This run uses the IHP SG13G2 PDK with a modified .lib file. The gates' delay, capacitance and power values were changed, so the results differ from those of the original IHP SG13G2. The other PDK files (.lef, .gds, wire RC) are unchanged.

[src/rtl/cxt_rsp_reorder_buffer_if.sv]
// Valid/ready bundle carrying one context response (head + payload).
// Shared by the out-of-order input side and the in-order release side.
interface cxt_rsp_reorder_buffer_if #(
    parameter int HEAD_WIDTH = 16,
    parameter int DATA_WIDTH = 64
);
    logic                  valid;
    logic [HEAD_WIDTH-1:0] head;
    logic [DATA_WIDTH-1:0] data;
    logic                  ready;

    modport master (
        output valid,
        output head,
        output data,
        input  ready
    );

    modport slave (
        input  valid,
        input  head,
        input  data,
        output ready
    );
endinterface

[src/rtl/cxt_rsp_reorder_buffer.sv]
// Parks out-of-order context responses by tag and releases them
// strictly in tag order through a registered output stage.
module cxt_rsp_reorder_buffer #(
    parameter int REQ_TAG_NUM     = 32,
    parameter int REQ_TAG_NUM_LOG = $clog2(REQ_TAG_NUM),
    parameter int HEAD_WIDTH      = 16,
    parameter int DATA_WIDTH      = 64
) (
    input  logic                       clk,
    input  logic                       rst_n,
    cxt_rsp_reorder_buffer_if.slave    cxt_rsp,
    cxt_rsp_reorder_buffer_if.master   cxt_combine,
    output logic [REQ_TAG_NUM_LOG-1:0] rd_ptr,
    output logic [REQ_TAG_NUM_LOG:0]   occupancy
);
    typedef logic [REQ_TAG_NUM_LOG-1:0] tag_t;

    logic [HEAD_WIDTH-1:0]  head_mem [REQ_TAG_NUM];
    logic [DATA_WIDTH-1:0]  data_mem [REQ_TAG_NUM];
    logic [REQ_TAG_NUM-1:0] slot_valid;
    logic [REQ_TAG_NUM-1:0] slot_valid_nxt;

    tag_t                  in_tag;
    logic                  accept;
    logic                  load_en;
    logic                  out_valid;
    logic                  out_fire;
    logic [HEAD_WIDTH-1:0] out_head;
    logic [DATA_WIDTH-1:0] out_data;

    assign in_tag = cxt_rsp.head[REQ_TAG_NUM_LOG-1:0];

    // An occupied slot stalls its tag; a parked response is never overwritten.
    assign cxt_rsp.ready = ~slot_valid[in_tag];
    assign accept        = cxt_rsp.valid & cxt_rsp.ready;

    assign out_fire = out_valid & cxt_combine.ready;
    assign load_en  = slot_valid[rd_ptr]
                    & (~out_valid | cxt_combine.ready);

    always_ff @(posedge clk) begin
        if (accept) begin
            head_mem[in_tag] <= cxt_rsp.head;
            data_mem[in_tag] <= cxt_rsp.data;
        end
    end

    // Set and clear never hit the same slot: a valid slot refuses writes.
    always_comb begin
        slot_valid_nxt = slot_valid;
        if (load_en) begin
            slot_valid_nxt[rd_ptr] = 1'b0;
        end
        if (accept) begin
            slot_valid_nxt[in_tag] = 1'b1;
        end
    end

    always_ff @(posedge clk) begin
        if (!rst_n) begin
            slot_valid <= '0;
        end else begin
            slot_valid <= slot_valid_nxt;
        end
    end

    always_ff @(posedge clk) begin
        if (!rst_n) begin
            rd_ptr <= '0;
        end else if (load_en) begin
            rd_ptr <= rd_ptr + 1'b1;
        end
    end

    always_ff @(posedge clk) begin
        if (!rst_n) begin
            occupancy <= '0;
        end else begin
            unique case ({accept, load_en})
                2'b10:   occupancy <= occupancy + 1'b1;
                2'b01:   occupancy <= occupancy - 1'b1;
                default: occupancy <= occupancy;
            endcase
        end
    end

    always_ff @(posedge clk) begin
        if (!rst_n) begin
            out_valid <= 1'b0;
            out_head  <= '0;
            out_data  <= '0;
        end else if (load_en) begin
            out_valid <= 1'b1;
            out_head  <= head_mem[rd_ptr];
            out_data  <= data_mem[rd_ptr];
        end else if (out_fire) begin
            out_valid <= 1'b0;
        end
    end

    assign cxt_combine.valid = out_valid;
    assign cxt_combine.head  = out_head;
    assign cxt_combine.data  = out_data;

    a_occ_range: assert property (
        @(posedge clk) disable iff (!rst_n)
        int'(occupancy) <= REQ_TAG_NUM
    );

    a_occ_count: assert property (
        @(posedge clk) disable iff (!rst_n)
        int'(occupancy) == $countones(slot_valid)
    );

    a_hold: assert property (
        @(posedge clk) disable iff (!rst_n)
        (out_valid & ~cxt_combine.ready)
        |=> (out_valid && $stable(out_head) && $stable(out_data))
    );
endmodule
[src/flat_wrapper.sv]
// flat-port wrapper written by rule: the top's interface ports become plain ports
module cxt_rsp_reorder_buffer_flat 
#(
    parameter int REQ_TAG_NUM     = 32,
    parameter int REQ_TAG_NUM_LOG = $clog2(REQ_TAG_NUM),
    parameter int HEAD_WIDTH      = 16,
    parameter int DATA_WIDTH      = 64
)
  (clk, rst_n, rd_ptr, occupancy, cxt_rsp_valid, cxt_rsp_head, cxt_rsp_data, cxt_rsp_ready, cxt_combine_valid, cxt_combine_head, cxt_combine_data, cxt_combine_ready);
  cxt_rsp_reorder_buffer_if #(.HEAD_WIDTH(HEAD_WIDTH), .DATA_WIDTH(DATA_WIDTH)) cxt_rsp_i ();
  cxt_rsp_reorder_buffer_if #(.HEAD_WIDTH(HEAD_WIDTH), .DATA_WIDTH(DATA_WIDTH)) cxt_combine_i ();
  input  logic clk;
  input  logic rst_n;
  output logic [REQ_TAG_NUM_LOG-1:0] rd_ptr;
  output logic [REQ_TAG_NUM_LOG:0] occupancy;
  input wire logic [$bits(cxt_rsp_i.valid)-1:0] cxt_rsp_valid;
  input wire logic [$bits(cxt_rsp_i.head)-1:0] cxt_rsp_head;
  input wire logic [$bits(cxt_rsp_i.data)-1:0] cxt_rsp_data;
  output wire logic [$bits(cxt_rsp_i.ready)-1:0] cxt_rsp_ready;
  output wire logic [$bits(cxt_combine_i.valid)-1:0] cxt_combine_valid;
  output wire logic [$bits(cxt_combine_i.head)-1:0] cxt_combine_head;
  output wire logic [$bits(cxt_combine_i.data)-1:0] cxt_combine_data;
  input wire logic [$bits(cxt_combine_i.ready)-1:0] cxt_combine_ready;
  assign cxt_rsp_i.valid = cxt_rsp_valid;
  assign cxt_rsp_i.head = cxt_rsp_head;
  assign cxt_rsp_i.data = cxt_rsp_data;
  assign cxt_rsp_ready = cxt_rsp_i.ready;
  assign cxt_combine_valid = cxt_combine_i.valid;
  assign cxt_combine_head = cxt_combine_i.head;
  assign cxt_combine_data = cxt_combine_i.data;
  assign cxt_combine_i.ready = cxt_combine_ready;
  cxt_rsp_reorder_buffer #(.REQ_TAG_NUM(REQ_TAG_NUM), .REQ_TAG_NUM_LOG(REQ_TAG_NUM_LOG), .HEAD_WIDTH(HEAD_WIDTH), .DATA_WIDTH(DATA_WIDTH)) u_core (.clk(clk), .rst_n(rst_n), .cxt_rsp(cxt_rsp_i), .cxt_combine(cxt_combine_i), .rd_ptr(rd_ptr), .occupancy(occupancy));
endmodule
[config.mk]
export PLATFORM = ihp-sg13g2
export DESIGN_NAME = cxt_rsp_reorder_buffer_flat
export DESIGN_NICKNAME = d
export VERILOG_FILES = /design/src/rtl/cxt_rsp_reorder_buffer_if.sv /design/src/rtl/cxt_rsp_reorder_buffer.sv /design/src/flat_wrapper.sv
export SDC_FILE = /design/constraint.sdc
export NUM_CORES = 2
export LEC_CHECK = 0
export ABC_AREA = 1
export BUFFER_PORTS_ARGS = -buffer_cell sg13g2_buf_2
export CORE_UTILIZATION = 50
export CTS_CLUSTER_SIZE = 8
export DETAILED_ROUTE_END_ITERATION = 8
export LIB_FILES = /design/modified/sg13g2_stdcell_typ_1p20V_25C.lib
export PLACE_DENSITY = 0.7
export SYNTH_ARGS = -nofsm -noshare
export SYNTH_HDL_FRONTEND = slang
export SYNTH_SLANG_ARGS = --single-unit
[constraint.sdc]
create_clock -name clk -period 4.75 [get_ports clk]
set_clock_uncertainty 0.05 [all_clocks]
set_input_delay 0.7125 -clock clk [delete_from_list [all_inputs] [get_ports clk]]
set_output_delay 0.7125 -clock clk [all_outputs]
set_load 0.03 [all_outputs]
[ihp-sg13g2_excerpts/config.mk]
# Some lines of ihp-sg13g2/config.mk
# A value set with ?= is a default, which the design's own settings replace.
export DONT_USE_CELLS += \
sg13g2_lgcp_1 \
sg13g2_sighold \
sg13g2_slgcp_1 \
sg13g2_dfrbp_2
export CORE_MARGIN ?= 17.5
export PLACE_DENSITY ?= 0.65
export MIN_ROUTING_LAYER    ?= Metal2
export MAX_ROUTING_LAYER    ?= Metal5
[ihp-sg13g2_excerpts/tech.lef]
# Some lines of ihp-sg13g2/lef/sg13g2_tech.lef
LAYER Metal2
  TYPE ROUTING ;
  DIRECTION VERTICAL ;
  PITCH 0.48 ;
  WIDTH 0.20 ;
END Metal2
LAYER Metal3
  TYPE ROUTING ;
  DIRECTION HORIZONTAL ;
  PITCH 0.42 ;
  WIDTH 0.20 ;
END Metal3
LAYER Metal4
  TYPE ROUTING ;
  DIRECTION VERTICAL ;
  PITCH 0.48 ;
  WIDTH 0.20 ;
END Metal4
LAYER Metal5
  TYPE ROUTING ;
  DIRECTION HORIZONTAL ;
  PITCH 0.42 ;
  WIDTH 0.20 ;
END Metal5
# Some lines of ihp-sg13g2/lef/sg13g2_stdcell.lef
SITE CoreSite
  CLASS CORE ;
  SIZE 0.48 BY 3.78 ;
END CoreSite
[ihp-sg13g2_excerpts/setRC.tcl]
# Some lines of ihp-sg13g2/setRC.tcl
# Resistance in kohm and capacitance in pF, per um of wire. Final timing uses extracted values instead.
set_layer_rc -layer Metal2 -resistance 2.53519E-03 -capacitance 1.69121E-04
set_layer_rc -layer Metal3 -resistance 1.54329E-03 -capacitance 1.82832E-04
set_layer_rc -layer Metal4 -resistance 6.31424E-04 -capacitance 1.66454E-04
set_layer_rc -layer Metal5 -resistance 6.84051E-04 -capacitance 8.57431E-05
set_wire_rc -signal -resistance 2.07259E-03 -capacitance 1.73072E-04
set_wire_rc -clock -resistance 2.48603E-03 -capacitance 1.44812E-04
[ihp-sg13g2_excerpts/modified/cells.lib]
/* Modified .lib (not the original IHP SG13G2 values) */
/* An excerpt, not the whole library; the values are the modified ones that the flow read. Cells:
   for some kinds of gate, the type with the most total area after synthesis. Some cells of the
   worst setup path after synthesis are included. Some of that path's arcs have their delay table,
   with only the index points near the path's slews and loads. Where several tables fit an arc's
   edges, the slowest sets its delay; tables that set no delay on this path are left out. The other
   tables are samples, cut to their first index points. Other cells, attributes and tables are
   omitted. */
/* /design/modified/sg13g2_stdcell_typ_1p20V_25C.lib (modified) */
library (sg13g2_stdcell_typ_1p20V_25C) {
  delay_model : table_lookup;
  capacitive_load_unit (1,pf);
  leakage_power_unit : "1pW";
  time_unit : "1ns";
  voltage_unit : "1V";
  input_threshold_pct_fall : 50;
  input_threshold_pct_rise : 50;
  nom_voltage : 1.2;
  output_threshold_pct_fall : 50;
  output_threshold_pct_rise : 50;
  slew_lower_threshold_pct_fall : 20;
  slew_lower_threshold_pct_rise : 20;
  slew_upper_threshold_pct_fall : 80;
  slew_upper_threshold_pct_rise : 80;
  power_lut_template (POWER_7x7ds1) {
    variable_1 : input_transition_time;
    variable_2 : total_output_net_capacitance;
  }
  lu_table_template (TIMING_DELAY_7x7ds1) {
    variable_1 : input_net_transition;
    variable_2 : total_output_net_capacitance;
  }
  power_lut_template (passive_POWER_7x1ds1) {
    variable_1 : input_transition_time;
  }
  cell (sg13g2_a21oi_1) {
    area : 9.072;
    cell_leakage_power : 128.214;
    pin (Y) {
      direction : "output";
      function : "!((A1*A2)+B1)";
      internal_power () {
        related_pin : "B1";
        rise_power (POWER_7x7ds1) {
          index_1 ("0.0186, 0.0966, 0.174");
          index_2 ("0.001, 0.0234, 0.039");
          values ( \
            "0.00216068, 0.00259179, 0.00255202", \
            "0.00210341, 0.00235201, 0.00239829", \
            "0.00225179, 0.00227825, 0.00233558" \
          );
        }
      }
    }
    pin (A1) {
      direction : "input";
      capacitance : 0.00210974;
    }
    pin (A2) {
      direction : "input";
      capacitance : 0.00213464;
    }
    pin (B1) {
      direction : "input";
      capacitance : 0.0020148;
    }
  }
  cell (sg13g2_a22oi_1) {
    area : 10.8486;
    pin (Y) {
      direction : "output";
      function : "!((A1*A2)+(B1*B2))";
      timing () {
        related_pin : "B2";
        timing_sense : negative_unate;
        timing_type : combinational;
        when : "(A1 * !A2)";
        cell_rise (TIMING_DELAY_7x7ds1) {
          index_1 ("0.0186, 0.0966, 0.174");
          index_2 ("0.001, 0.0234");
          values ( \
            "0.0366576, 0.135969", \
            "0.0575387, 0.16249", \
            "0.0708001, 0.187777" \
          );
        }
      }
    }
    pin (A1) {
      direction : "input";
      capacitance : 0.00217253;
    }
    pin (A2) {
      direction : "input";
      capacitance : 0.00216698;
    }
    pin (B1) {
      direction : "input";
      capacitance : 0.00212651;
    }
    pin (B2) {
      direction : "input";
      capacitance : 0.00211077;
    }
  }
  cell (sg13g2_and2_1) {
    area : 9.072;
    cell_leakage_power : 78.4377;
    pin (X) {
      direction : "output";
      function : "(A*B)";
      timing () {
        related_pin : "A";
        timing_sense : positive_unate;
        timing_type : combinational;
        cell_rise (TIMING_DELAY_7x7ds1) {
          index_1 ("0.0186, 0.0966, 0.174");
          index_2 ("0.001, 0.0234");
          values ( \
            "0.0576788, 0.117521", \
            "0.0856839, 0.146373", \
            "0.104062, 0.16547" \
          );
        }
      }
    }
    pin (A) {
      direction : "input";
      capacitance : 0.00203405;
    }
    pin (B) {
      direction : "input";
      capacitance : 0.0020289;
    }
  }
  cell (sg13g2_buf_16) {
    area : 45.36;
    cell_leakage_power : 1537.78;
    pin (X) {
      direction : "output";
      function : "A";
      timing () {
        related_pin : "A";
        timing_sense : positive_unate;
        timing_type : combinational;
        cell_rise (TIMING_DELAY_7x7ds1) {
          index_1 ("0.0186, 0.0966");
          index_2 ("0.001, 0.3744");
          values ( \
            "0.0587681, 0.136439", \
            "0.0982905, 0.177215" \
          );
        }
      }
    }
    pin (A) {
      direction : "input";
      capacitance : 0.0124464;
    }
  }
  cell (sg13g2_dfrbpq_1) {
    area : 48.9888;
    cell_leakage_power : 581.988;
    pin (Q) {
      direction : "output";
      function : "IQ";
      timing () {
        related_pin : "CLK";
        timing_sense : non_unate;
        timing_type : rising_edge;
        cell_rise (TIMING_DELAY_7x7ds1) {
          index_1 ("0.0186, 0.0966, 0.174");
          index_2 ("0.001, 0.0234");
          values ( \
            "0.186011, 0.263652", \
            "0.230721, 0.309045", \
            "0.261267, 0.339448" \
          );
        }
      }
    }
    pin (CLK) {
      direction : "input";
      capacitance : 0.00207726;
      internal_power () {
        rise_power (passive_POWER_7x1ds1) {
          index_1 ("0.0186, 0.0966");
          values ( \
            "0.0177853, 0.0171634" \
          );
        }
      }
    }
    pin (D) {
      direction : "input";
      capacitance : 0.00106471;
    }
    pin (RESET_B) {
      direction : "input";
      capacitance : 0.00381499;
    }
    ff (IQ,IQN) {
      clear : "RESET_B'";
      clocked_on : "CLK";
      next_state : "D";
    }
  }
  cell (sg13g2_inv_1) {
    area : 5.4432;
    cell_leakage_power : 43.4722;
    pin (Y) {
      direction : "output";
      function : "!(A)";
    }
    pin (A) {
      direction : "input";
      capacitance : 0.00289612;
    }
  }
  cell (sg13g2_inv_4) {
    area : 10.8864;
    pin (Y) {
      direction : "output";
      function : "!(A)";
      timing () {
        related_pin : "A";
        timing_sense : negative_unate;
        timing_type : combinational;
        cell_rise (TIMING_DELAY_7x7ds1) {
          index_1 ("0.0966, 0.174");
          index_2 ("0.001, 0.0936, 0.156");
          values ( \
            "0.0394538, 0.161066, 0.218326", \
            "0.048223, 0.203632, 0.267773" \
          );
        }
      }
    }
    pin (A) {
      direction : "input";
      capacitance : 0.0113333;
    }
  }
  cell (sg13g2_nand2_1) {
    area : 7.2576;
    cell_leakage_power : 93.4324;
    pin (Y) {
      direction : "output";
      function : "!(A*B)";
    }
    pin (A) {
      direction : "input";
      capacitance : 0.00268391;
    }
    pin (B) {
      direction : "input";
      capacitance : 0.00276965;
    }
  }
  cell (sg13g2_nand2_2) {
    area : 10.8864;
    pin (Y) {
      direction : "output";
      function : "!(A*B)";
      timing () {
        related_pin : "B";
        timing_sense : negative_unate;
        timing_type : combinational;
        cell_fall (TIMING_DELAY_7x7ds1) {
          index_1 ("0.0186, 0.0966");
          index_2 ("0.001, 0.0468");
          values ( \
            "0.0429309, 0.170477", \
            "0.073415, 0.217796" \
          );
        }
      }
    }
    pin (A) {
      direction : "input";
      capacitance : 0.00520021;
    }
    pin (B) {
      direction : "input";
      capacitance : 0.00531321;
    }
  }
  cell (sg13g2_nor2_1) {
    area : 7.2576;
    cell_leakage_power : 65.5096;
    pin (Y) {
      direction : "output";
      function : "!(A+B)";
      internal_power () {
        related_pin : "B";
        rise_power (POWER_7x7ds1) {
          index_1 ("0.0186, 0.0966, 0.174");
          index_2 ("0.001, 0.0234");
          values ( \
            "0.00279114, 0.00331319", \
            "0.0026869, 0.0029967", \
            "0.00287945, 0.00296906" \
          );
        }
      }
    }
    pin (A) {
      direction : "input";
      capacitance : 0.0026758;
    }
    pin (B) {
      direction : "input";
      capacitance : 0.00256877;
    }
  }
  cell (sg13g2_nor2_2) {
    area : 10.8864;
    pin (Y) {
      direction : "output";
      function : "!(A+B)";
      timing () {
        related_pin : "B";
        timing_sense : negative_unate;
        timing_type : combinational;
        cell_fall (TIMING_DELAY_7x7ds1) {
          index_1 ("0.0186, 0.0966");
          index_2 ("0.001, 0.0234, 0.039");
          values ( \
            "0.0197571, 0.0476104, 0.0650549", \
            "0.0386333, 0.0870498, 0.10944" \
          );
        }
      }
    }
    pin (A) {
      direction : "input";
      capacitance : 0.00510692;
    }
    pin (B) {
      direction : "input";
      capacitance : 0.0049318;
    }
  }
  cell (sg13g2_tiehi) {
    area : 7.2576;
    cell_leakage_power : 42.9689;
    pin (L_HI) {
      direction : "output";
      function : "1";
    }
  }
  cell (sg13g2_xnor2_1) {
    area : 14.5152;
    cell_leakage_power : 186.976;
    pin (Y) {
      direction : "output";
      function : "!(A^B)";
      timing () {
        related_pin : "A";
        timing_sense : non_unate;
        timing_type : combinational;
        cell_rise (TIMING_DELAY_7x7ds1) {
          index_1 ("0.0186, 0.0966");
          index_2 ("0.001, 0.0234");
          values ( \
            "0.056028, 0.192007", \
            "0.0843959, 0.22514" \
          );
        }
      }
    }
    pin (A) {
      direction : "input";
      capacitance : 0.00399147;
    }
    pin (B) {
      direction : "input";
      capacitance : 0.0036127;
    }
  }
}
Results with the modified .lib:
* Yosys cells after proc, flatten, opt, wreduce, memory -nomap -nowiden
Memories as Yosys holds them, arrays and structs flattened. A register that Yosys moved wholly into a read port is not among the register bits.
Cells that the tools add are included.
** Operators by class
- Add/subtract/negate cells :: 3
- Order comparisons :: 4
- Equal/unequal tests :: 2
- Multiplexer cells :: 15
- Bitwise operators :: 9
- Reduce and logical (&&, ||, !) cells :: 6
** Operator list (count)
- two-way mux 32 bit :: 2
- bitwise AND 32 bit :: 1
- inverter 32 bit :: 1
- OR 32 bit :: 1
- less-than comparator 5 x 6 -> 1 bit (second input constant) :: 2
- case mux 6 bit (2 select lines) :: 1
- binary-select mux 1 bit (select 5 bit) :: 2
- demux 1 bit (select 5 bit) :: 2
- greater-or-equal comparator 5 x 1 -> 1 bit (second input constant) :: 2
- two-way mux 1 bit :: 8
- adder 6 x 1 -> 6 bit (second input constant) :: 1
- subtractor 6 x 1 -> 6 bit (second input constant) :: 1
- adder 5 x 1 -> 5 bit (second input constant) :: 1
- nonzero test 2 bit :: 2
- bitwise AND 1 bit :: 3
- equality test 2 x 1 -> 1 bit (second input constant) :: 1
- equality test 2 bit (second input constant) :: 1
- logical AND 1 bit :: 2
- logical NOT 1 bit :: 2
- inverter 1 bit :: 2
- OR 1 bit :: 1
** Storage, ports and cells
- Register bits :: 44
- RAM bits :: 2560
- Input port bits :: 84
- Output and inout bits :: 93
- Word-level logic and storage cells :: 45
- Memories :: 2
** Memories
- u_core.data_mem :: words 32, width 64, rd ports 1, clocked after Yosys merged registers in 1, wr ports 1, RTL line cxt_rsp_reorder_buffer.sv:19 : logic [DATA_WIDTH-1:0] data_mem [REQ_TAG_NUM];
- u_core.head_mem :: words 32, width 16, rd ports 1, clocked after Yosys merged registers in 1, wr ports 1, RTL line cxt_rsp_reorder_buffer.sv:18 : logic [HEAD_WIDTH-1:0] head_mem [REQ_TAG_NUM];

* Depth between registers and ports, before layout
- Depth in word-level cells :: 9
- Depth in mapped cells :: 22
- Gate-level depth less buffers :: 18

* Worst setup path before layout
OpenSTA, ideal clock, no wires.
- Path type :: input -> register
- Start point :: input port cxt_rsp_head[1]
- End point :: memory u_core.data_mem[18][28]
- Setup time :: 0.140 ns
- Arrival :: 2.126 ns
- Required time :: 4.560 ns
- Setup slack :: 2.434 ns
- Stages :: 19
- Buffers on the path :: 7
- Cells stage by stage :: buf_16 -> nor2b_2 -> buf_16 -> a22oi_1 -> a21oi_2 -> nor2_2 -> nand2_2 -> nor2_2 -> nand2_2 -> buf_8 -> nor2b_2 -> buf_16 -> nand2_2 -> inv_4 -> buf_16 -> buf_16 -> buf_16 -> nor2_2 -> a21oi_2
** Between the ends
- Word-level cells in the longest chain between the ends :: 6
** RTL lines
- start, declared :: RTL line flat_wrapper.sv:17 : input wire logic [$bits(cxt_rsp_i.head)-1:0] cxt_rsp_head;
- binary-select mux 1 bit (select 5 bit) :: RTL line cxt_rsp_reorder_buffer.sv:34 : assign cxt_rsp.ready = ~slot_valid[in_tag];
- two-way mux 1 bit (implied by the code) :: RTL line cxt_rsp_reorder_buffer.sv:34
- inverter 1 bit :: RTL line cxt_rsp_reorder_buffer.sv:34
- via cxt_rsp_ready :: RTL line flat_wrapper.sv:19 : output wire logic [$bits(cxt_rsp_i.ready)-1:0] cxt_rsp_ready;
- bitwise AND 1 bit :: RTL line cxt_rsp_reorder_buffer.sv:35 : assign accept = cxt_rsp.valid & cxt_rsp.ready;
- two-way mux 1 bit :: RTL line cxt_rsp_reorder_buffer.sv:42 : if (accept) begin
- two-way mux 1 bit (implied by the code) :: RTL line cxt_rsp_reorder_buffer.sv:44 : data_mem[in_tag] <= cxt_rsp.data;
- end, declared :: RTL line cxt_rsp_reorder_buffer.sv:19
The timed path passes the listed nets, and every way through them passes these cells. The select of a mux whose other input is x is not followed.

* Worst setup path after layout
- Start point :: register u_core.rd_ptr[3]
- End point :: register u_core.out_data[21], in the netlist u_core.cxt_combine.data[21] (read register of u_core.data_mem)
** Between the ends
- Word-level cells in the longest chain between the ends :: 3
** RTL lines
- start, declared :: RTL line cxt_rsp_reorder_buffer.sv:13 : output logic [REQ_TAG_NUM_LOG-1:0] rd_ptr,
- start signal, assigned :: RTL line cxt_rsp_reorder_buffer.sv:71 : rd_ptr <= rd_ptr + 1'b1;
- binary-select mux 1 bit (select 5 bit) :: RTL line cxt_rsp_reorder_buffer.sv:38 : assign load_en = slot_valid[rd_ptr]
- two-way mux 1 bit (implied by the code) :: RTL line cxt_rsp_reorder_buffer.sv:38
- bitwise AND 1 bit :: RTL line cxt_rsp_reorder_buffer.sv:39 : & (~out_valid | cxt_combine.ready);
- end, declared :: RTL line cxt_rsp_reorder_buffer.sv:29 : logic [DATA_WIDTH-1:0] out_data;
Parallel ways exist; a longest one is shown, timed or not. The select of a mux whose other input is x is not followed.
A chain may end at the register's enable or synchronous reset.

* The excerpt's cells in the synthesized netlist
** Instances and area
- dfrbpq_1 :: count 2684, area 131485.9 µm²
- a21oi_1 :: count 2185, area 19822.3 µm²
- nor2_1 :: count 2280, area 16547.3 µm²
- a22oi_1 :: count 1469, area 15936.6 µm²
- buf_16 :: count 213, area 9661.7 µm²
- nor2_2 :: count 361, area 3930.0 µm²
- nand2_1 :: count 315, area 2286.1 µm²
- inv_1 :: count 249, area 1355.4 µm²
- and2_1 :: count 86, area 780.2 µm²
- nand2_2 :: count 35, area 381.0 µm²
- inv_4 :: count 24, area 261.3 µm²
- xnor2_1 :: count 4, area 58.1 µm²
- tiehi :: count 1, area 7.3 µm²
- other types (17) :: count 2008, area 27021.9 µm²
- all cells :: count 11914, area 229535.0 µm²

* Cell delays on the worst setup path before layout
OpenSTA, ideal clock, no wires.
** Start of the path
- Path type :: input -> register
- Input arrival :: 0.7125 ns
** Arcs
- buf_16 :: arc A to X, transitions fall to fall, input transition 0.0000 ns, fanout 4, output load 0.0122 pF, cell delay 0.0591 ns, output arrival 0.7716 ns
- nor2b_2 :: arc B_N to Y, transitions fall to fall, input transition 0.0186 ns, fanout 1, output load 0.0122 pF, cell delay 0.0847 ns, output arrival 0.8563 ns
- buf_16 :: arc A to X, transitions fall to fall, input transition 0.0366 ns, fanout 9, output load 0.0188 pF, cell delay 0.0786 ns, output arrival 0.9349 ns
- a22oi_1 :: arc B2 to Y, transitions fall to rise, input transition 0.0212 ns, fanout 1, output load 0.0040 pF, cell delay 0.0508 ns, output arrival 0.9857 ns
- a21oi_2 :: arc A1 to Y, transitions rise to fall, input transition 0.0561 ns, fanout 1, output load 0.0052 pF, cell delay 0.0441 ns, output arrival 1.0298 ns
- nor2_2 :: arc A to Y, transitions fall to rise, input transition 0.0312 ns, fanout 1, output load 0.0055 pF, cell delay 0.0569 ns, output arrival 1.0868 ns
- nand2_2 :: arc B to Y, transitions rise to fall, input transition 0.0429 ns, fanout 2, output load 0.0102 pF, cell delay 0.0792 ns, output arrival 1.1659 ns
- nor2_2 :: arc A to Y, transitions fall to rise, input transition 0.0597 ns, fanout 2, output load 0.0353 pF, cell delay 0.1572 ns, output arrival 1.3232 ns
- nand2_2 :: arc A to Y, transitions rise to fall, input transition 0.1630 ns, fanout 1, output load 0.0062 pF, cell delay 0.0957 ns, output arrival 1.4188 ns
- buf_8 :: arc A to X, transitions fall to fall, input transition 0.0703 ns, fanout 6, output load 0.0240 pF, cell delay 0.1007 ns, output arrival 1.5195 ns
- nor2b_2 :: arc A to Y, transitions fall to rise, input transition 0.0276 ns, fanout 1, output load 0.0127 pF, cell delay 0.0682 ns, output arrival 1.5877 ns
- buf_16 :: arc A to X, transitions rise to rise, input transition 0.0708 ns, fanout 8, output load 0.0423 pF, cell delay 0.0939 ns, output arrival 1.6816 ns
- nand2_2 :: arc A to Y, transitions rise to fall, input transition 0.0281 ns, fanout 5, output load 0.0193 pF, cell delay 0.0917 ns, output arrival 1.7733 ns
- inv_4 :: arc A to Y, transitions fall to rise, input transition 0.1020 ns, fanout 1, output load 0.0127 pF, cell delay 0.0557 ns, output arrival 1.8290 ns
- buf_16 :: arc A to X, transitions rise to rise, input transition 0.0446 ns, fanout 6, output load 0.0507 pF, cell delay 0.0823 ns, output arrival 1.9113 ns
- buf_16 :: arc A to X, transitions rise to rise, input transition 0.0290 ns, fanout 6, output load 0.0759 pF, cell delay 0.0797 ns, output arrival 1.9910 ns
- buf_16 :: arc A to X, transitions rise to rise, input transition 0.0348 ns, fanout 10, output load 0.0506 pF, cell delay 0.0773 ns, output arrival 2.0682 ns
- nor2_2 :: arc B to Y, transitions rise to fall, input transition 0.0286 ns, fanout 1, output load 0.0038 pF, cell delay 0.0260 ns, output arrival 2.0943 ns
- a21oi_2 :: arc B1 to Y, transitions fall to rise, input transition 0.0232 ns, fanout 1, output load 0.0011 pF, cell delay 0.0314 ns, output arrival 2.1257 ns
** At the end point
- Arrival :: 2.1257 ns
- Required time :: 4.5601 ns
- Setup slack :: 2.4344 ns

Results with the modified .lib:
==> results.md <==
* Clk sink count at 2,684
* Final Net Count at 15,700
* Crit Path Class: reg2reg
* Cell Area, Synth at roughly 0.23 mm^2
* Post-layout util at 0.571
* CORE AREA at 0.456 mm^2
* CTS tree: built
* TNS Setup at 0 ns
* Grt ovf at 0
* Wire length per cell at between 30 and 40 um
* IO Pins at 177
* Largest net degree at the start of global routing at 17
* Worst EP arrival at 3.98 ns
* First-pass GRT wire length at around 760 mm
* Critical Path End Type: register
* H-Tree Depth at 6
* Post-Syn Instances at 11,900
* Placed cell area at 0.239 mm^2
* Well Taps at 0
* Period utilization at 0.783
* Share of cells above drive strength 1 at 0.118
* Hold crit path type: reg2reg
* Failing checks: max-fanout violations
* Final hold vios at 0
* Count of unique library cells instantiated by Yosys at 30
* Sequential Area at 0.131 mm^2
* Max-fanout violation count at 1
* Die ar. at around 0.51 mm^2
* Vias per inst at 6.14
* Hold Buf Count CTS at 0
* Post-DRT Antenna Nets at 0
* Root buffer cell: buf_16
* Yosys reg bits at 2,684
* Rows at around 180
* P per Cell Area at about 370 mW/mm^2
* Max-Slew Margin vs Limit at 0.566
* Cell area after layout at 0.260 mm^2
* Drt total wl at ~520 mm
* Die Wd at ~710 um
* RSZ-0062 raised after global routing: false
* CP Data Required Time at 5.01 ns
* Worst Path Max Fanout at 8
* Worst-skew pair later-pin latency at 0.47 ns
* Number of setup violations in the final report at 0
* Vert. Die Dim at 713 um
* Ys Warns at 1
* DRT iter0 DRCs at 5,887
* Multi-input logic area at 0.0722 mm^2
* Seq/Total Area, Yosys at 0.573
* Post-CTS Setup Repair Bufs at 0
* Lkg Pwr at 11,300 nW
* Router iterations before antenna repair at 5
* DP HPWL at 393 mm
* Syn avg cell area at roughly 19 um^2
* Reg clk slew, reported paths at 0.02 ns
* Status: finished with violations
* DR vias at 96,300
* Vias in the first global route at just under 100k
* CTS Buffer Depth at 4
* Max-slew violation count at 0
* Most frequent cells in the layout: 2,684 x dfrbpq_1, 2,684 x tiehi, 2,280 x nor2_1, 2,185 x a21oi_1, 1,681 x buf_1
* Post-cts sizing count at 0
* Initial antenna violation count at 5
* I/O Buffers at 176
* DP Cell Count at roughly 15,000
* Gp weighted congestion at around 0.47
* Prevailing post-synth register cell: dfrbpq_1
* Least-Margin Pin Slew at 1.09 ns
* DRC errors left at 0
* Area grow syn2layout at 13.4%
* Period minus WS final at 3.72 ns
* Total track usage at 0.128
* Initial Util at 0.504
* Finished Layout Cells at about 16,000
* Max-Cap Viols at 0
* Max Clk Rate at between 200 and 300 MHz
* Setup crit start kind: register
* Max VDD drop at 9.95 mV
* Fillers at about 24,000
* TritonCTS buffer count at 417
report_power, final:
group | switching [mW] | total, mW | internal, mW
sequential | 1.80 | 62.4 | 60.6
combinational | 2.43 | 5.16 | 2.73
clock | 5.85 | 28.5 | 22.6
routing by layer:
metal   track usage  wire length [um]  up-vias
Metal4      0.00340             21300       50
Metal2        0.285            246000    45200
Metal1            -                 -    48300
Metal3        0.225            248000     2710
Metal5     0.000863              1490        -
sequential cells by signal, indices dropped and copies added (netlist names):
| name | flops |
|---|---|
| u_core.cxt_combine.data | 64 |
| u_core.slot_valid | 32 |
| u_core.occupancy | 6 |
| u_core.head_mem | 512 |
| u_core.rd_ptr | 5 |
| u_core.cxt_combine.valid | 1 |
| u_core.cxt_combine.head | 16 |
| u_core.data_mem | 2048 |
cell usage after synthesis, types with 128 or more instances:
| cell | number | share of area |
|---|---|---|
| dfrbpq_1 | 2684 | 0.57 |
| nor2_1 | 2280 | 0.072 |
| a21oi_1 | 2185 | 0.086 |
| a22oi_1 | 1469 | 0.069 |
| a21oi_2 | 712 | 0.045 |
| buf_1 | 546 | 0.017 |
| buf_8 | 384 | 0.039 |
| nor2_2 | 361 | 0.017 |
| nand2_1 | 315 | 0.010 |
| inv_1 | 249 | 0.0059 |
| buf_16 | 213 | 0.042 |
| buf_2 | 128 | 0.0051 |
kinds of logic (layout without fill, tap and decap cells):
group	Yosys count	count (layout)	share of synthesized area
flip-flops	2684	2684	0.573
XOR/XNOR	4	4	0.000253
buffers and inverters	1579	2669	0.113
AND/OR/NAND/NOR	3279	3279	0.113
AO/OA/AOI/OAI	4367	4367	0.201
other	1	2685	0.0000316
metrics by stage:
step / setup WS [ns] / total power, mW / hold slack (ns)
4_1_cts: 1.13 / 95.9 / 0.175
3_5_place_dp: 1.12 / 67.7 / 0.244
3_3_place_gp: 1.16 / 67.4 / 0.241
2_1_floorplan: 2.43 / 66.2 / 0.232
6_report: 1.03 / 96.0 / 0.252
5_1_grt: 0.872 / 97.9 / 0.152
area by class of cell:
cell class	count	area share
Sequential cell	2684	0.505
Multi-Input combinational cell	7650	0.277
Clock buffer	466	0.0811
Tie cell	2684	0.0748
Timing Repair Buffer	1905	0.0546
Inverter	298	0.00716
Antenna cell	1	0.0000209
worst paths after layout:
check | endpoint | cells past startpoint | slack [ns] | start
max | u_core.cxt_combine.data[21] | 9 | 1.03 | u_core.rd_ptr[3]
min | u_core.head_mem[4][4] | 1 | 0.25 | u_core.head_mem[4][4]
max reg2reg | u_core.cxt_combine.data[21] | 9 | 1.03 | u_core.rd_ptr[3]
min reg2reg | u_core.head_mem[4][4] | 1 | 0.25 | u_core.head_mem[4][4]
critical path, cell delays in order, from the launching register on:
cell      delay [ns]
dfrbpq_1        0.25
buf_1           0.20
nand3_1         0.92
inv_1           0.79
buf_1           0.46
buf_1           0.38
a22oi_1         0.13
nand4_1         0.19
nor2_1          0.10
nor3_1          0.09
Note: power is estimated with default switching activity, not from simulation.
